### config.mk
export PLATFORM = asap7
export DESIGN_NAME = ahb_bridge_arbiter_flat
export DESIGN_NICKNAME = d
export VERILOG_FILES = /design/src/rtl/ahb_bridge_arbiter_if.sv /design/src/rtl/ahb_bridge_arbiter.sv /design/src/flat_wrapper.sv
export SDC_FILE = /design/constraint.sdc
export NUM_CORES = 1
export LEC_CHECK = 0
export BUFFER_PORTS_ARGS = -buffer_cell BUFx2_ASAP7_75t_R
export CORE_MARGIN = 0.75
export CORE_UTILIZATION = 54
export CORNER = WC
export DETAILED_ROUTE_END_ITERATION = 8
export GPL_TIMING_DRIVEN = 0
export PLACE_DENSITY_LB_ADDON = 0.2
export REMOVE_ABC_BUFFERS = 1
export SKIP_LAST_GASP = 1
export SLEW_MARGIN = 20
export SYNTH_ARGS = -nofsm -noshare
export SYNTH_HDL_FRONTEND = slang
export SYNTH_SLANG_ARGS = --single-unit
### constraint.sdc
# times in ps, capacitances in fF
create_clock -name Hclk -period 1150 [get_ports Hclk]
set_input_delay 115 -clock Hclk [delete_from_list [all_inputs] [get_ports Hclk]]
set_output_delay 115 -clock Hclk [all_outputs]
set_load 1 [all_outputs]
### src/rtl/ahb_bridge_arbiter_if.sv
// Bundle between the request/ack clients, the arbiter and the AHB2APB bridge slave port.
// The "master" modport is the arbiter's view: it masters the bridge and answers the clients.
// The "slave" modport is the environment's view: the clients plus the bridge.
interface ahb_bridge_arbiter_if #(
  parameter int unsigned NUM_MASTERS = 3
);
  // client side
  logic [NUM_MASTERS-1:0]    req;
  logic [32*NUM_MASTERS-1:0] m_addr;
  logic [NUM_MASTERS-1:0]    m_write;
  logic [32*NUM_MASTERS-1:0] m_wdata;
  logic [NUM_MASTERS-1:0]    grant;
  logic [NUM_MASTERS-1:0]    ack;
  logic [NUM_MASTERS-1:0]    err;
  logic [31:0]               m_rdata;
  logic                      busy;
  // bridge side
  logic [31:0]               Haddr;
  logic                      Hwrite;
  logic [1:0]                Htrans;
  logic [31:0]               Hwdata;
  logic                      Hreadyin;
  logic                      Hreadyout;
  logic [1:0]                Hresp;
  logic [31:0]               Hrdata;

  modport master (
    input  req, m_addr, m_write, m_wdata, Hreadyout, Hresp, Hrdata,
    output grant, ack, err, m_rdata, busy, Haddr, Hwrite, Htrans, Hwdata, Hreadyin
  );

  modport slave (
    output req, m_addr, m_write, m_wdata, Hreadyout, Hresp, Hrdata,
    input  grant, ack, err, m_rdata, busy, Haddr, Hwrite, Htrans, Hwdata, Hreadyin
  );
endinterface

### src/rtl/ahb_bridge_arbiter.sv
// Round-robin arbiter that turns client requests into single AHB-lite NONSEQ transfers
// towards the AHB2APB bridge. Optional data-phase watchdog enabled by ARB_TIMEOUT_EN.
module ahb_bridge_arbiter #(
  parameter int unsigned NUM_MASTERS    = 3,
  parameter int unsigned TIMEOUT_CYCLES = 64
) (
  input logic                  Hclk,
  input logic                  Hreset,
  ahb_bridge_arbiter_if.master bus
);

  localparam int unsigned IdxW = $clog2(NUM_MASTERS);

  typedef enum logic [1:0] {StIdle, StAddr, StData} state_e;

  state_e                 state_q, state_d;
  logic [NUM_MASTERS-1:0] grant_q;
  logic [IdxW-1:0]        last_q;
  logic [IdxW-1:0]        winner;
  logic [31:0]            addr_q, wdata_q, rdata_q;
  logic                   write_q;
  logic [31:0]            sel_addr, sel_wdata;
  logic                   sel_write;
  logic                   any_req;
  logic                   done;
  logic                   fail;
  logic                   rd_capture;
  logic [1:0]             htrans;
  logic                   hreadyin;
  logic                   busy;
  logic                   tmo_hit;

  // First requester found searching upward from last+1 with wrap.
  function automatic logic [IdxW-1:0] rr_pick(input logic [NUM_MASTERS-1:0] r,
                                              input logic [IdxW-1:0]        last);
    logic [IdxW-1:0] pick;
    int unsigned     cand;
    pick = last;
    // Descending scan so the nearest candidate after 'last' is written last.
    for (int unsigned k = NUM_MASTERS; k >= 1; k--) begin
      cand = (32'(last) + k) % NUM_MASTERS;
      if (r[IdxW'(cand)]) pick = IdxW'(cand);
    end
    return pick;
  endfunction

  assign any_req = |bus.req;
  assign winner  = rr_pick(bus.req, last_q);

  // Select the winning master's transfer attributes.
  always_comb begin
    sel_addr  = '0;
    sel_wdata = '0;
    sel_write = 1'b0;
    for (int unsigned i = 0; i < NUM_MASTERS; i++) begin
      if (winner == IdxW'(i)) begin
        sel_addr  = bus.m_addr[32*i +: 32];
        sel_wdata = bus.m_wdata[32*i +: 32];
        sel_write = bus.m_write[i];
      end
    end
  end

`ifdef ARB_TIMEOUT_EN
  localparam int unsigned TmoW = $clog2(TIMEOUT_CYCLES + 1);

  logic [TmoW-1:0] tmo_q;

  assign tmo_hit = (tmo_q == TmoW'(TIMEOUT_CYCLES));

  // Count data-phase wait cycles; restarts every time a new data phase begins.
  always_ff @(posedge Hclk or posedge Hreset) begin
    if (Hreset) begin
      tmo_q <= '0;
    end else if (state_q == StAddr) begin
      tmo_q <= '0;
    end else if (state_q == StData && !bus.Hreadyout && !tmo_hit) begin
      tmo_q <= tmo_q + 1'b1;
    end
  end
`else
  // No watchdog: the data phase waits for Hreadyout indefinitely.
  assign tmo_hit = 1'b0;
`endif

  // State register.
  always_ff @(posedge Hclk or posedge Hreset) begin
    if (Hreset) begin
      state_q <= StIdle;
    end else begin
      state_q <= state_d;
    end
  end

  // Next-state logic.
  always_comb begin
    state_d = state_q;
    case (state_q)
      StIdle:  if (any_req) state_d = StAddr;
      StAddr:  state_d = StData;
      StData:  if (done) state_d = StIdle;
      default: state_d = StIdle;
    endcase
  end

  // FSM outputs and completion decode.
  always_comb begin
    htrans     = 2'b00;
    hreadyin   = 1'b1;
    busy       = 1'b0;
    done       = 1'b0;
    fail       = 1'b0;
    rd_capture = 1'b0;
    case (state_q)
      StAddr: begin
        htrans = 2'b10;
        busy   = 1'b1;
      end
      StData: begin
        busy     = 1'b1;
        hreadyin = bus.Hreadyout;
        if (bus.Hreadyout) begin
          done       = 1'b1;
          fail       = (bus.Hresp != 2'b00);
          rd_capture = !write_q;
        end else if (tmo_hit) begin
          done = 1'b1;
          fail = 1'b1;
        end
      end
      default: ;
    endcase
  end

  // Grant, round-robin pointer, latched transfer and captured read data.
  always_ff @(posedge Hclk or posedge Hreset) begin
    if (Hreset) begin
      grant_q <= '0;
      last_q  <= IdxW'(NUM_MASTERS - 1);
      addr_q  <= '0;
      wdata_q <= '0;
      write_q <= 1'b0;
      rdata_q <= '0;
    end else begin
      if (state_q == StIdle && any_req) begin
        grant_q <= NUM_MASTERS'(1) << winner;
        last_q  <= winner;
        addr_q  <= sel_addr;
        wdata_q <= sel_wdata;
        write_q <= sel_write;
      end else if (done) begin
        grant_q <= '0;
      end
      if (rd_capture) begin
        rdata_q <= bus.Hrdata;
      end
    end
  end

  assign bus.grant    = grant_q;
  assign bus.ack      = done ? grant_q : '0;
  assign bus.err      = (done && fail) ? grant_q : '0;
  // Read data is forwarded in the ack cycle and held from the register afterwards.
  assign bus.m_rdata  = rd_capture ? bus.Hrdata : rdata_q;
  assign bus.busy     = busy;
  assign bus.Haddr    = addr_q;
  assign bus.Hwrite   = write_q;
  assign bus.Htrans   = htrans;
  assign bus.Hwdata   = (state_q == StData) ? wdata_q : '0;
  assign bus.Hreadyin = hreadyin;

endmodule

### src/flat_wrapper.sv
// flat-port wrapper written by rule: the top's interface ports become plain ports
module ahb_bridge_arbiter_flat 
#(
  parameter int unsigned NUM_MASTERS    = 3,
  parameter int unsigned TIMEOUT_CYCLES = 64
)
  (Hclk, Hreset, bus_req, bus_m_addr, bus_m_write, bus_m_wdata, bus_Hreadyout, bus_Hresp, bus_Hrdata, bus_grant, bus_ack, bus_err, bus_m_rdata, bus_busy, bus_Haddr, bus_Hwrite, bus_Htrans, bus_Hwdata, bus_Hreadyin);
  ahb_bridge_arbiter_if #(.NUM_MASTERS(NUM_MASTERS)) bus_i ();
  input logic Hclk;
  input logic Hreset;
  input wire logic [$bits(bus_i.req)-1:0] bus_req;
  input wire logic [$bits(bus_i.m_addr)-1:0] bus_m_addr;
  input wire logic [$bits(bus_i.m_write)-1:0] bus_m_write;
  input wire logic [$bits(bus_i.m_wdata)-1:0] bus_m_wdata;
  input wire logic [$bits(bus_i.Hreadyout)-1:0] bus_Hreadyout;
  input wire logic [$bits(bus_i.Hresp)-1:0] bus_Hresp;
  input wire logic [$bits(bus_i.Hrdata)-1:0] bus_Hrdata;
  output wire logic [$bits(bus_i.grant)-1:0] bus_grant;
  output wire logic [$bits(bus_i.ack)-1:0] bus_ack;
  output wire logic [$bits(bus_i.err)-1:0] bus_err;
  output wire logic [$bits(bus_i.m_rdata)-1:0] bus_m_rdata;
  output wire logic [$bits(bus_i.busy)-1:0] bus_busy;
  output wire logic [$bits(bus_i.Haddr)-1:0] bus_Haddr;
  output wire logic [$bits(bus_i.Hwrite)-1:0] bus_Hwrite;
  output wire logic [$bits(bus_i.Htrans)-1:0] bus_Htrans;
  output wire logic [$bits(bus_i.Hwdata)-1:0] bus_Hwdata;
  output wire logic [$bits(bus_i.Hreadyin)-1:0] bus_Hreadyin;
  assign bus_i.req = bus_req;
  assign bus_i.m_addr = bus_m_addr;
  assign bus_i.m_write = bus_m_write;
  assign bus_i.m_wdata = bus_m_wdata;
  assign bus_i.Hreadyout = bus_Hreadyout;
  assign bus_i.Hresp = bus_Hresp;
  assign bus_i.Hrdata = bus_Hrdata;
  assign bus_grant = bus_i.grant;
  assign bus_ack = bus_i.ack;
  assign bus_err = bus_i.err;
  assign bus_m_rdata = bus_i.m_rdata;
  assign bus_busy = bus_i.busy;
  assign bus_Haddr = bus_i.Haddr;
  assign bus_Hwrite = bus_i.Hwrite;
  assign bus_Htrans = bus_i.Htrans;
  assign bus_Hwdata = bus_i.Hwdata;
  assign bus_Hreadyin = bus_i.Hreadyin;
  ahb_bridge_arbiter #(.NUM_MASTERS(NUM_MASTERS), .TIMEOUT_CYCLES(TIMEOUT_CYCLES)) u_core (.Hclk(Hclk), .Hreset(Hreset), .bus(bus_i));
endmodule
### asap7_excerpts/config.mk
# From asap7/config.mk (excerpt)
# The design's config.mk overrides what is set with ?=.
export DONT_USE_CELLS          = *x1p*_ASAP7* *xp*_ASAP7*
export DONT_USE_CELLS          += SDF* ICG*
export IO_PLACER_H             ?= M4
export IO_PLACER_V             ?= M5
export MIN_ROUTING_LAYER       ?= M2
export MIN_CLK_ROUTING_LAYER   ?= M4
export MAX_ROUTING_LAYER       ?= M7
### asap7_excerpts/tech.lef
# From asap7/lef/asap7_tech_1x_201209.lef (excerpt)
LAYER M1
  TYPE ROUTING ;
  DIRECTION VERTICAL ;
  PITCH 0.036 ;
  WIDTH 0.018 ;
END M1
LAYER M2
  TYPE ROUTING ;
  DIRECTION HORIZONTAL ;
  WIDTH 0.018 ;
  PITCH 0.045 0.036 ;
END M2
LAYER M3
  TYPE ROUTING ;
  DIRECTION VERTICAL ;
  PITCH 0.036 ;
  WIDTH 0.018 ;
END M3
LAYER M4
  TYPE ROUTING ;
  DIRECTION HORIZONTAL ;
  PITCH 0.048 ;
  WIDTH 0.024 ;
END M4
LAYER M5
  TYPE ROUTING ;
  DIRECTION VERTICAL ;
  PITCH 0.048 ;
  WIDTH 0.024 ;
END M5
LAYER M6
  TYPE ROUTING ;
  DIRECTION HORIZONTAL ;
  PITCH 0.064 ;
  WIDTH 0.032 ;
END M6
LAYER M7
  TYPE ROUTING ;
  DIRECTION VERTICAL ;
  PITCH 0.064 ;
  WIDTH 0.032 ;
  TYPE ROUTING ;
  DIRECTION VERTICAL ;
END M7
# From asap7/lef/asap7sc7p5t_28_R_1x_220121a.lef (excerpt)
SITE asap7sc7p5t
  CLASS CORE ;
  SIZE 0.054 BY 0.270 ;
END asap7sc7p5t
### asap7_excerpts/setRC.tcl
# From asap7/setRC.tcl (excerpt)
# kohm/um and fF/um, for estimates until the routed wires are extracted.
set_layer_rc -layer M2 -resistance 4.62311E-02 -capacitance 1.84542E-01
set_layer_rc -layer M3 -resistance 3.63251E-02 -capacitance 1.53955E-01
set_layer_rc -layer M4 -resistance 2.03083E-02 -capacitance 1.89434E-01
set_layer_rc -layer M5 -resistance 1.93005E-02 -capacitance 1.71593E-01
set_layer_rc -layer M6 -resistance 1.18619E-02 -capacitance 1.76146E-01
set_layer_rc -layer M7 -resistance 1.25311E-02 -capacitance 1.47030E-01
set_wire_rc -signal -resistance 3.23151E-02 -capacitance 1.73323E-01
set_wire_rc -clock -resistance 5.13971E-02 -capacitance 1.44549E-01
### asap7_excerpts/cells.lib
/* An excerpt, not the whole library; the values are those that the flow read. Cells: for some kinds
   of gate, the type with the most total area after synthesis of the first run. It also covers part
   of the worst setup path after synthesis of the first run. Some of that path's arcs have their
   delay table, in full. Where several tables fit an arc's edges, the slowest sets its delay; tables
   that set no delay on this path are left out. All files have the units and conditions of the
   first. Other cells, attributes and tables are omitted. */
/* asap7/lib/NLDM/asap7sc7p5t_AO_RVT_SS_nldm_211120.lib.gz */
library (asap7sc7p5t_AO_RVT_SS_nldm_211120) {
  delay_model : table_lookup;
  capacitive_load_unit (1,ff);
  leakage_power_unit : "1pW";
  time_unit : "1ps";
  voltage_unit : "1V";
  nom_temperature : 100;
  nom_voltage : 0.63;
  operating_conditions (PVT_0P63V_100C) {
    process : 1;
    temperature : 100;
    voltage : 0.63;
  }
  lu_table_template (delay_template_7x7_x1) {
    variable_1 : input_net_transition;
    variable_2 : total_output_net_capacitance;
  }
  cell (AO21x1_ASAP7_75t_R) {
    area : 0.08748;
    leakage_power () {
      value : 1595.57;
    }
    pin (Y) {
      direction : output;
      function : "(A1 * A2) + (B)";
      max_capacitance : 46.08;
      timing () {
        related_pin : "B";
        timing_sense : positive_unate;
        timing_type : combinational;
        when : "(!A1 * A2)";
        cell_fall (delay_template_7x7_x1) {
          index_1 ("5, 10, 20, 40, 80, 160, 320");
          index_2 ("0.72, 1.44, 2.88, 5.76, 11.52, 23.04, 46.08");
          values ( \
            "31.2939, 35.9284, 43.8623, 58.3496, 86.4216, 142.189, 253.517", \
            "32.5565, 37.1781, 45.1118, 59.6041, 87.6796, 143.442, 254.774", \
            "34.9007, 39.5338, 47.4676, 61.9615, 90.0488, 145.816, 257.153", \
            "39.6074, 44.2429, 52.202, 66.7101, 94.7986, 150.574, 261.908", \
            "46.4002, 51.3717, 59.6695, 74.382, 102.516, 158.295, 269.628", \
            "56.1711, 61.4026, 69.9784, 84.9869, 113.421, 169.265, 280.581", \
            "69.7435, 75.4813, 84.6152, 100.108, 128.731, 184.926, 296.471" \
          );
        }
      }
    }
    pin (A1) {
      direction : input;
      capacitance : 0.514506;
      rise_capacitance : 0.514506;
      fall_capacitance : 0.50706;
    }
    pin (A2) {
      direction : input;
      capacitance : 0.528252;
      rise_capacitance : 0.528014;
      fall_capacitance : 0.528252;
    }
    pin (B) {
      direction : input;
      capacitance : 0.529141;
      rise_capacitance : 0.525341;
      fall_capacitance : 0.529141;
    }
  }
}
/* asap7/lib/NLDM/asap7sc7p5t_INVBUF_RVT_SS_nldm_220122.lib.gz */
library (asap7sc7p5t_INVBUF_RVT_SS_nldm_211120) {
  cell (BUFx2_ASAP7_75t_R) {
    area : 0.0729;
    leakage_power () {
      value : 1885.9;
    }
    pin (Y) {
      direction : output;
      function : "A";
      max_capacitance : 92.16;
    }
    pin (A) {
      direction : input;
      capacitance : 0.5065;
      rise_capacitance : 0.5065;
      fall_capacitance : 0.506375;
    }
  }
}
/* asap7/lib/NLDM/asap7sc7p5t_OA_RVT_SS_nldm_211120.lib.gz */
library (asap7sc7p5t_OA_RVT_SS_nldm_211120) {
  cell (OA21x2_ASAP7_75t_R) {
    area : 0.10206;
    leakage_power () {
      value : 2495.68;
    }
    pin (Y) {
      direction : output;
      function : "(A1 * B) + (A2 * B)";
      max_capacitance : 92.16;
    }
    pin (A1) {
      direction : input;
      capacitance : 0.513005;
      rise_capacitance : 0.508331;
      fall_capacitance : 0.513005;
    }
    pin (A2) {
      direction : input;
      capacitance : 0.542924;
      rise_capacitance : 0.542924;
      fall_capacitance : 0.542145;
    }
    pin (B) {
      direction : input;
      capacitance : 0.531608;
      rise_capacitance : 0.531608;
      fall_capacitance : 0.525547;
    }
  }
}
/* asap7/lib/NLDM/asap7sc7p5t_SEQ_RVT_SS_nldm_220123.lib */
library (asap7sc7p5t_SEQ_RVT_SS_nldm_220123) {
  cell (DFFASRHQNx1_ASAP7_75t_R) {
    area : 0.37908;
    leakage_power () {
      value : 4004.39;
    }
    pin (QN) {
      direction : output;
      function : "IQN";
      max_capacitance : 46.08;
    }
    pin (CLK) {
      direction : input;
      capacitance : 0.433982;
      rise_capacitance : 0.433982;
      fall_capacitance : 0.433396;
    }
    pin (D) {
      direction : input;
      capacitance : 0.527811;
      rise_capacitance : 0.527811;
      fall_capacitance : 0.521693;
    }
    pin (RESETN) {
      direction : input;
      capacitance : 0.704025;
      rise_capacitance : 0.704025;
      fall_capacitance : 0.701066;
    }
    pin (SETN) {
      direction : input;
      capacitance : 1.02641;
      rise_capacitance : 1.02641;
      fall_capacitance : 1.0259;
    }
    ff (IQN,IQNN) {
      clear : "!SETN";
      clocked_on : "CLK";
      next_state : "!D";
      preset : "!RESETN";
    }
  }
}
/* asap7/lib/NLDM/asap7sc7p5t_SIMPLE_RVT_SS_nldm_211120.lib.gz */
library (asap7sc7p5t_SIMPLE_RVT_SS_nldm_211120) {
  lu_table_template (delay_template_7x7_x1) {
    variable_1 : input_net_transition;
    variable_2 : total_output_net_capacitance;
  }
  cell (NOR2x1_ASAP7_75t_R) {
    area : 0.08748;
    pin (Y) {
      direction : output;
      function : "(!A * !B)";
      max_capacitance : 46.08;
      timing () {
        related_pin : "B";
        timing_sense : negative_unate;
        timing_type : combinational;
        cell_fall (delay_template_7x7_x1) {
          index_1 ("5, 10, 20, 40, 80, 160, 320");
          index_2 ("0.72, 1.44, 2.88, 5.76, 11.52, 23.04, 46.08");
          values ( \
            "10.1934, 13.9223, 20.9734, 34.9962, 62.8774, 118.555, 229.875", \
            "11.8605, 15.5936, 22.746, 36.7519, 64.6009, 120.45, 231.687", \
            "15.4593, 19.281, 26.4083, 40.5106, 68.3756, 124.102, 235.211", \
            "20.5977, 25.8017, 33.9297, 48.0459, 75.9674, 131.651, 242.712", \
            "27.8939, 35.2207, 46.3748, 63.4005, 91.3216, 146.939, 257.706", \
            "38.4387, 48.4326, 64.1508, 87.6635, 122.453, 178.686, 287.481", \
            "53.7454, 67.3051, 89.0294, 120.683, 169.392, 239.551, 352.34" \
          );
        }
      }
    }
    pin (A) {
      direction : input;
      capacitance : 0.940205;
      rise_capacitance : 0.913092;
      fall_capacitance : 0.940205;
    }
    pin (B) {
      direction : input;
      capacitance : 0.955654;
      rise_capacitance : 0.955654;
      fall_capacitance : 0.953931;
    }
  }
  cell (OR2x2_ASAP7_75t_R) {
    area : 0.08748;
    leakage_power () {
      value : 1874.86;
    }
    pin (Y) {
      direction : output;
      function : "(A) + (B)";
      max_capacitance : 92.16;
    }
    pin (A) {
      direction : input;
      capacitance : 0.473034;
      rise_capacitance : 0.464643;
      fall_capacitance : 0.473034;
    }
    pin (B) {
      direction : input;
      capacitance : 0.486821;
      rise_capacitance : 0.486821;
      fall_capacitance : 0.485815;
    }
  }
}
# --- Cells and area after synthesis of the first run, for the excerpt's cell types ---
synth_cell_usage:
  columns: ["lib_cell", "count", "total_area_um2"]
  rows:
  - ["DFFASRHQNx1", 104, 39.424]
  - ["AO21x1", 128, 11.197]
  - ["OA21x2", 70, 7.144]
  - ["OR2x2", 70, 6.124]
  - ["BUFx2", 71, 5.176]
  - ["NOR2x1", 59, 5.161]
  - ["other types (24)", 260, 28.081]
  - ["total", 762, 102.308]

# --- Slew, load and delay along the worst setup path after synthesis of the first run ---
# No wires, ideal clock.
synth_path_start:
  kind: "register to output"
  launch_clk_at_ps: 0.0
synth_arcs:
  columns: ["lib_cell", "pins", "edge_in_out", "input_transition_ps", "output_load_fF", "cell_delay_ps", "t_out_ps"]
  rows:
  - ["DFFASRHQNx1", "CLK -> QN", "rise -> fall", 0.0, 4.49, 113.5, 113.5]
  - ["INVx1", "A -> Y", "fall -> rise", 75.1, 3.45, 52.3, 165.9]
  - ["AND2x2", "A -> Y", "rise -> rise", 65.8, 0.51, 38.4, 204.2]
  - ["AND3x1", "C -> Y", "rise -> rise", 13.6, 0.51, 34.4, 238.6]
  - ["BUFx2", "A -> Y", "rise -> rise", 17.7, 7.02, 48.1, 286.7]
  - ["BUFx2", "A -> Y", "rise -> rise", 55.1, 8.70, 65.2, 351.9]
  - ["NOR2x1", "B -> Y", "rise -> fall", 67.3, 0.53, 23.8, 375.7]
  - ["AO21x1", "B -> Y", "fall -> fall", 22.7, 1.52, 40.6, 416.3]
synth_path_end:
  arrival_ps: 416.3
  required_time_ps: 1035.0
  path_slack_ps: 618.7

==> results of run 1 <==
final cells by class:
cell class                      count  area (um2)  area share (%)
Sequential cell                   104        39.4            29.0
Tap cell                          100        2.92            2.14
Clock inverter                      5        1.04           0.761
Tie cell                          105        4.59            3.37
Clock buffer                       11        1.33           0.975
Multi-Input combinational cell    507        52.6            38.6
Timing Repair Buffer              388        31.6            23.2
Inverter                           57        2.61            1.92
per-layer routing:
layer	vias to the layer above	GRT usage [%]
M7	-	0
M6	0	0
M3	798	25.6
M2	4692	30.9
M4	193	6.46
M5	0	5.80
M1	3350	-
cell families (layout without fill, tap and decap cells):
family | count (synthesis) | after routing
compound gates | 319 | 319
buf+inv | 149 | 461
other cells | 2 | 105
simple gates | 188 | 188
flops | 104 | 104
power by group:
group	switching, uW	leakage [uW]	total [uW]	internal (uW)
Combinational	165	1.11	364	198
Clock	31.8	0.0345	51.7	19.8
Sequential	24.5	0.252	174	149
worst max path at each step:
stage,from,to,slack [ps]
global route,u_core.state_q[1]$_DFFE_PP0P_,bus_m_rdata[5],281
global placement,bus_req[0],u_core.wdata_q[24]$_DFFE_PP0P_,109
detailed placement,u_core.state_q[1]$_DFFE_PP0P_,bus_m_rdata[5],426
floorplan,u_core.state_q[1]$_DFFE_PP0P_,bus_m_rdata[0],314
CTS,u_core.state_q[1]$_DFFE_PP0P_,bus_m_rdata[5],308
finish,u_core.state_q[1]$_DFFE_PP0P_,bus_m_rdata[5],310
state kept, by name, indices dropped and copies added (netlist names):
register,count
u_core.bus.Hwrite,1
u_core.bus.Haddr,32
u_core.last_q,2
u_core.wdata_q,32
u_core.state_q,2
u_core.bus.grant,3
u_core.rdata_q,32
metrics by stage:
stage | power (uW) | instance area [um2] | setup WS [ps]
floorplan | 425 | 99.2 | 314
global placement | 520 | 127 | 109
detailed placement | 539 | 133 | 426
CTS | 590 | 136 | 308
global route | 613 | 136 | 281
finish | 590 | 136 | 310
cell usage in the layout, fill, tap and decap left out, types with 30 or more instances in the layout:
cell,netlist,layout
BUFx2,71,343
AO21x1,128,128
DFFASRHQNx1,104,104
TIEHIx1,1,104
OA21x2,70,70
OR2x2,70,70
NOR2x1,59,59
INVx1,55,54
AO32x1,43,43
NAND2x1,32,32
AO22x2,30,30
Yosys cell counts, types with 3 or more instances:
| library cell | number |
|---|---|
| AND3x1 | 15 |
| NOR2x1 | 59 |
| AND2x2 | 5 |
| AO21x1 | 128 |
| BUFx3 | 11 |
| OA31x2 | 22 |
| NAND2x1 | 32 |
| OAI21x1 | 3 |
| AO22x1 | 17 |
| AO32x1 | 43 |
| OR2x2 | 70 |
| AOI21x1 | 3 |
| DFFASRHQNx1 | 104 |
| BUFx6f | 7 |
| OR3x1 | 5 |
| OA21x2 | 70 |
| BUFx2 | 71 |
| INVx1 | 55 |
| AO22x2 | 30 |
==> results.json, run 1 <==
{
  "placedCellCount": 1259,
  "area_growth_pct": 33.0,
  "dieArea_um2": 233,
  "cts_hold_buf": 0,
  "path_clk_slew_ps": 55,
  "fmax_ghz": 1.19,
  "finalCritPeriodShare_pct": 73.1,
  "ys_warn_count": 1,
  "htreeDepth": 3,
  "start_util_pct": 55.3,
  "crit_path_end_kind": "primary output",
  "relSlewSlack_pct": 27.9,
  "wl_m4_um": 450,
  "ys_seq_area_share_pct": 38.5,
  "fin_cells": 1277,
  "avgSynthCellArea_um2": 0.134,
  "grt_pass1_vias": 8494,
  "min_path_type": "input port to async pin",
  "cp.depth": 10,
  "grt_max_degree": 33,
  "clkLatencyLatePin_ps": 100,
  "worst-path-buf-inv": 6,
  "drtIter0Drc": 183,
  "rows": 50,
  "core-area_um2": 185,
  "final-setup-viol-count": 0,
  "crit_path_top_delay_cell": "DFFASRHQNx1",
  "wl_mm": 2.70,
  "routed.top_layer": "M5",
  "vias": 9033,
  "worstReg2RegEnd": "u_core.bus.Haddr[23]$_DFFE_PP0P_",
  "grt_pass1_wl_mm": 4.14,
  "drive_gt1_share_pct": 51.7,
  "power.density_nw_per_um2": 4340,
  "nFillCells": 1025,
  "outcome": "complete, no violations",
  "cap_violations": 0,
  "synth-simple-area-share_pct": 16.3,
  "gr-total-overflow": 0,
  "vdd_drop_max_uv": 1550,
  "drtAntennaViolNets": 0,
  "crit_chain": "INVx1 > AND2x2 > AND3x1 > BUFx6f > BUFx6f > BUFx4f > BUFx3 > NOR2x1 > AO21x1 > BUFx2",
  "cts_tree": "done",
  "cts_sinks": 104,
  "wl_per_cell_um": 2.11,
  "synthArstFlopShare_pct": 100,
  "rsz0062_at_grt": "false",
  "viasPerCell": 7.07,
  "dr.pass1.iters": 4,
  "netlist_instances": 762,
  "netlist_top_cells_area": "DFFASRHQNx1 39%, AO21x1 11%, OA21x2 7.0%",
  "ff2ff_path_depth": 8,
  "r2r_setup_slack_ps": 539,
  "whs_ps": 16.5,
  "postCtsResizedCells": 0,
  "gp_congestion": 0.571,
  "die_w_um": 15.3,
  "finalHoldViolations": 0,
  "cts_max_path_buffers": 2,
  "fp.dieH_um": 15.3,
  "io_buffers": 343,
  "syn_area_um2": 102,
  "synth_cell_type_count": 30,
  "crit_required_ps": 1035,
  "cp_max_fo": 15,
  "slew_violations": 0,
  "synth_xor_area_share_pct": 0,
  "cts_setup_buffers": 0,
  "crit_family": "buffers and inverters",
  "synth_comb_area_leader": "compound AO/OA/AOI/OAI gates",
  "cts_root_buf": "BUFx4",
  "leakagePower_uw": 1.40,
  "synth_seq_cells": 104,
  "worst_path_most_repeated_cell": "BUFx6f",
  "timing.rr.start": "u_core.state_q[0]$_DFFE_PP0P_",
  "ios": 345,
  "setup_tns_ps": 0,
  "cts_buffers": 9,
  "synth_top_area_cell": "DFFASRHQNx1",
  "drt-m2-wl_um": 880,
  "fin_crit_ps": 840,
  "layout.nets": 1407,
  "yosys.area_share.adder_pct": 0,
  "m3_length_mm": 1.17,
  "crit_type": "flip-flop to primary output",
  "fin_skew_ps": 8.38,
  "start_kind": "flip-flop",
  "critical-path-max-stage-delay_ps": 132,
  "worst_pin_slew_ps": 231,
  "postLayoutCoreUtil_pct": 73.5,
  "drc": 0,
  "synthFlopType": "DFFASRHQNx1",
  "arrival_ps": 725,
  "synth_top_cell_area_share_pct": 38.5,
  "synth_compound_area_share_pct": 35.1,
  "grt_use_total_pct": 13.9,
  "dp_hpwl_mm": 2.06,
  "antenna_cells": 0
}
No activity file was read; power rests on OpenSTA's default activity.
==> run 2: changes to the inputs <==
--- a/config.mk
+++ b/config.mk
@@ -7,7 +7,7 @@
 export LEC_CHECK = 0
 export BUFFER_PORTS_ARGS = -buffer_cell BUFx2_ASAP7_75t_R
 export CORE_MARGIN = 0.75
-export CORE_UTILIZATION = 54
+export CORE_UTILIZATION = 50
 export CORNER = WC
 export DETAILED_ROUTE_END_ITERATION = 8
 export GPL_TIMING_DRIVEN = 0
==> constraint.sdc (replaced) <==
# times in ps, capacitances in fF
create_clock -name Hclk -period 780 [get_ports Hclk]
set_input_delay 78 -clock Hclk [delete_from_list [all_inputs] [get_ports Hclk]]
set_output_delay 78 -clock Hclk [all_outputs]
set_load 1 [all_outputs]
==> results.json, run 2 (synthesis results as in run 1) <==
{
  "critical-path-max-stage-delay_ps": 122,
  "grt_pass1_vias": 8676,
  "crit_path_end_kind": "primary output",
  "final_cell_mix": "379 x BUFx2, 128 x AO21x1, 104 x DFFASRHQNx1, 104 x TIEHIx1",
  "placed_cell_area_um2": 134,
  "fin_ws_ps": 42.7,
  "io_buffers": 343,
  "cts_tree": "done",
  "dieArea_um2": 250,
  "crit_family": "buffers and inverters",
  "drc": 0,
  "fin_skew_ps": 9.10,
  "vias": 9247,
  "relSlewSlack_pct": 30.4,
  "crit_type": "flip-flop to primary output",
  "viasPerCell": 7.02,
  "gp_congestion": 0.594,
  "min_path_type": "input port to flip-flop",
  "outcome": "complete, no violations",
  "cts_sinks": 104,
  "vdd_drop_max_uv": 2190,
  "finalCritPeriodShare_pct": 94.5,
  "gr-total-overflow": 0,
  "dp_hpwl_mm": 2.11,
  "cp_max_fo": 15,
  "finalHoldViolations": 0,
  "fin_crit_ps": 737,
  "drtIter0Drc": 199,
  "grt_pass1_wl_mm": 4.27,
  "nFillCells": 1102,
  "dr.pass1.iters": 4,
  "leakagePower_uw": 1.44,
  "wl_per_cell_um": 2.14,
  "grt_max_degree": 33,
  "crit_required_ps": 702,
  "arrival_ps": 659,
  "worst_pin_slew_ps": 223,
  "clkLatencyLatePin_ps": 101,
  "start_kind": "flip-flop",
  "crit_chain": "INVx3 > AND2x2 > AND3x1 > BUFx4f > BUFx4f > BUFx4f > BUFx6f > NOR2x1 > AO21x1 > BUFx2",
  "worst-path-buf-inv": 6,
  "layout.nets": 1443,
  "rsz0062_at_grt": "false",
  "antenna_cells": 0,
  "htreeDepth": 3,
  "whs_ps": 7.20,
  "dp_slack_ps": 79.0,
  "postLayoutCoreUtil_pct": 69.7,
  "final-setup-viol-count": 0,
  "fp.dieH_um": 15.8,
  "grt_use_total_pct": 13.4,
  "path_clk_slew_ps": 54,
  "cts_max_path_buffers": 2,
  "power.density_nw_per_um2": 6280,
  "wl_mm": 2.81,
  "core-area_um2": 200,
  "drive_gt1_share_pct": 53.2,
  "cap_violations": 0,
  "ios": 345,
  "stdcell_area_um2": 139,
  "die_w_um": 15.8,
  "layout_commonest_cell": "BUFx2",
  "start_util_pct": 51.1,
  "slew_violations": 0,
  "drtAntennaViolNets": 0,
  "cts_buffers": 9,
  "rows": 52,
  "fmax_ghz": 1.36,
  "total_power_uw": 876,
  "crit_path_top_delay_cell": "DFFASRHQNx1",
  "worst_path_most_repeated_cell": "BUFx4f",
  "cts_root_buf": "BUFx4",
  "area_growth_pct": 36.3
}
[run 2: report_power, final]
group	total [uW]	switching (uW)	internal, uW
Combinational	547	250	296
Sequential	253	32.6	220
Clock	76.2	51.8	24.3
[run 2: repair_timing]
action / CTS / global route
hold buffers: 26 / 7
endpoints found under the hold margin: 32 / 7
endpoints found under the setup margin: 7 / 4
gates resized for setup: 1 / 1
setup buffers: 1 / 2
[run 2: worst reg2reg max path, stage delays in order (launching register included)]
cell	delay, ps
DFFASRHQNx1	142
OR2x2	103
OA211x2	81
AOI21x1	53
BUFx6f	50
BUFx6f	32
BUFx3	37
AO22x1	45
OA31x2	45
[run 2: path summary, 6_finish.rpt]
check | startpoint | end | slack (ps) | cells after the start
setup / recovery | u_core.state_q[1]$_DFFE_PP0P_ | bus_m_rdata[18] | 43 | 10
hold / removal | bus_Hrdata[11] | u_core.rdata_q[11]$_DFF_PP0_ | 7 | 2
setup reg to reg | u_core.last_q[0]$_DFFE_PP0P_ | u_core.wdata_q[22]$_DFFE_PP0P_ | 163 | 8
hold reg to reg | u_core.bus.Haddr[6]$_DFFE_PP0P_ | u_core.bus.Haddr[6]$_DFFE_PP0P_ | 99 | 2
max in group asynchronous | Hreset | u_core.last_q[1]$_DFFE_PP1P_ | 607 | 6
min in group asynchronous | Hreset | u_core.rdata_q[24]$_DFF_PP0_ | 26 | 4
[run 2: area by class of cell]
type / instances / area (um2) / share of cell area [%]
Clock buffer: 9 / 0.919 / 0.659
Inverter: 57 / 2.64 / 1.89
Multi-Input combinational cell: 507 / 52.6 / 37.7
Timing Repair Buffer: 424 / 34.5 / 24.7
Tie cell: 105 / 4.59 / 3.29
Clock inverter: 7 / 1.76 / 1.27
Sequential cell: 104 / 39.4 / 28.3
Tap cell: 104 / 3.03 / 2.18
[run 2: per-layer routing]
metal | up-vias | global-route usage [%] | wire (um)
M1 | 3422 | - | -
M2 | 4844 | 29.8 | 951
M7 | - | 0 | 0
M5 | 0 | 6.11 | 226
M3 | 769 | 26.0 | 1260
M6 | 0 | 0 | 0
M4 | 212 | 4.34 | 373
[run 2: metrics by stage]
step                      instances  TNS [ps]
after CTS                      1306         0
after global routing           1317         0
final                          1317         0
after detailed placement       1263         0
after global placement         1220    -21860
after floorplan                 773      -604
==> run 3: changes to the inputs <==
--- a/config.mk
+++ b/config.mk
@@ -6,13 +6,14 @@
 export NUM_CORES = 1
 export LEC_CHECK = 0
 export BUFFER_PORTS_ARGS = -buffer_cell BUFx2_ASAP7_75t_R
-export CORE_MARGIN = 0.75
+export CORE_MARGIN = 0.5
 export CORE_UTILIZATION = 50
 export CORNER = WC
 export DETAILED_ROUTE_END_ITERATION = 8
 export GPL_TIMING_DRIVEN = 0
 export PLACE_DENSITY_LB_ADDON = 0.2
 export REMOVE_ABC_BUFFERS = 1
+export SETUP_SLACK_MARGIN = 2.0
 export SKIP_LAST_GASP = 1
 export SLEW_MARGIN = 20
 export SYNTH_ARGS = -nofsm -noshare
==> results.json, run 3 (synthesis results as in run 1) <==
{
  "m3_length_mm": 1.18,
  "timing.rr.start": "u_core.last_q[0]$_DFFE_PP0P_",
  "area_growth_pct": 35.3,
  "antenna_cells": 0,
  "final_cell_mix": "375 x BUFx2, 128 x AO21x1, 104 x DFFASRHQNx1, 104 x TIEHIx1",
  "core-area_um2": 200,
  "fin_cells": 1310,
  "drtIter0Drc": 165,
  "dieArea_um2": 234,
  "ios": 345,
  "grt_use_total_pct": 13.6,
  "power.density_nw_per_um2": 6260,
  "fin_crit_ps": 738,
  "outcome": "complete, no violations",
  "worst_pin_slew_ps": 221,
  "path_clk_slew_ps": 51,
  "layout_commonest_cell": "BUFx2",
  "htreeDepth": 3,
  "leakagePower_uw": 1.42,
  "drive_gt1_share_pct": 52.9,
  "finalCritPeriodShare_pct": 94.7,
  "cts_sinks": 104,
  "grt_max_degree": 44,
  "grt_pass1_vias": 8292,
  "stdcell_area_um2": 138,
  "cts_tree": "done",
  "fin_ws_ps": 41.6,
  "crit_path_end_kind": "primary output",
  "final-setup-viol-count": 0,
  "r2r_setup_slack_ps": 165,
  "cts_buffers": 9,
  "start_kind": "flip-flop",
  "fp.dieH_um": 15.3,
  "setup_tns_ps": 0,
  "cap_violations": 0,
  "min_path_type": "input port to flip-flop",
  "wl_m4_um": 391,
  "relSlewSlack_pct": 30.9,
  "cp_max_fo": 15,
  "arrival_ps": 660,
  "fmax_ghz": 1.35,
  "dp_slack_ps": 64.6,
  "vias": 9030,
  "ff2ff_path_depth": 7,
  "cts_root_buf": "BUFx4",
  "dp_hpwl_mm": 1.96,
  "placedCellCount": 1258,
  "die_w_um": 15.3,
  "clkLatencyLatePin_ps": 100,
  "dr.pass1.iters": 4,
  "vdd_drop_max_uv": 2200,
  "cp-endpoint": "bus_m_rdata[5]",
  "layout.nets": 1436,
  "rsz0062_at_grt": "false",
  "wl_per_cell_um": 2.04,
  "drt-m2-wl_um": 935,
  "rows": 52,
  "startpoint": "u_core.state_q[1]$_DFFE_PP0P_",
  "crit_type": "flip-flop to primary output",
  "finalHoldViolations": 0,
  "total_power_uw": 866,
  "gp_congestion": 0.557,
  "viasPerCell": 6.89,
  "slew_violations": 0,
  "gr-total-overflow": 0,
  "drtAntennaViolNets": 0,
  "wl_mm": 2.67,
  "worstReg2RegEnd": "u_core.wdata_q[23]$_DFFE_PP0P_",
  "fin_skew_ps": 8.17,
  "placed_cell_area_um2": 133,
  "crit_required_ps": 702,
  "drc": 0,
  "grt_pass1_wl_mm": 4.05,
  "start_util_pct": 51.1,
  "io_buffers": 343,
  "cts_max_path_buffers": 2
}
==> run 3: power breakdown <==
group | switching (uW) | internal (uW)
clock network | 49.5 | 23.2
logic | 247 | 292
registers | 32.5 | 220
total | 329 | 535
==> run 3: timing repair <==
action	4_1_cts	5_1_grt
endpoints found under the hold margin	41	7
setup endpoints to repair	8	0
setup buffers	2	0
resized for setup	2	0
hold buffers	23	7
==> run 3: final cells by class <==
type / instances / area [um2]
Inverter: 57 / 2.64
Clock buffer: 9 / 0.919
Timing Repair Buffer: 417 / 33.6
Tap cell: 104 / 3.03
Tie cell: 105 / 4.59
Multi-Input combinational cell: 507 / 52.6
Clock inverter: 7 / 1.65
Sequential cell: 104 / 39.4
Fill cell: 1125 / 61.7
==> run 3: metal layers <==
layer	up-vias	GRT usage (%)	part of all wire [%]
M2	4676	32.1	35
M1	3408	-	-
M4	184	4.73	15
M7	-	0	0
M3	762	25.2	44
M5	0	5.28	6.1
M6	0	0	0
==> run 3: worst min-delay path by stage <==
| stage | depth (start not counted) | slack (ps) | from | to |
|---|---|---|---|---|
| final | 2 | 7 | bus_Hrdata[22] | u_core.rdata_q[22]$_DFF_PP0_ |
| after global routing | 2 | -2 | bus_Hrdata[22] | u_core.rdata_q[22]$_DFF_PP0_ |
| after CTS | 2 | 0.4 | bus_Hrdata[16] | u_core.rdata_q[16]$_DFF_PP0_ |
| after detailed placement | 2 | 100 | u_core.wdata_q[2]$_DFFE_PP0P_ | u_core.wdata_q[2]$_DFFE_PP0P_ |
| after global placement | 2 | 100 | u_core.wdata_q[2]$_DFFE_PP0P_ | u_core.wdata_q[2]$_DFFE_PP0P_ |
| after floorplan | 2 | 97 | u_core.wdata_q[2]$_DFFE_PP0P_ | u_core.wdata_q[2]$_DFFE_PP0P_ |
==> run 3: critical path, stage by stage (launching register included) <==
cell         delay, ps
DFFASRHQNx1        117
INVx3               50
AND2x2              40
AND3x1              82
BUFx4f              59
BUFx3               43
BUFx6f              36
BUFx4f              37
NOR2x1              19
AO21x1              40
BUFx2               33
==> run 3: through the flow <==
stage | hold slack [ps] | utilization [%]
after global routing | -1.55 | 69.2
final | 7.04 | 69.2
after detailed placement | 99.9 | 66.4
after floorplan | 97.2 | -
after CTS | 0.418 | 68.6
after global placement | 99.7 | 63.5
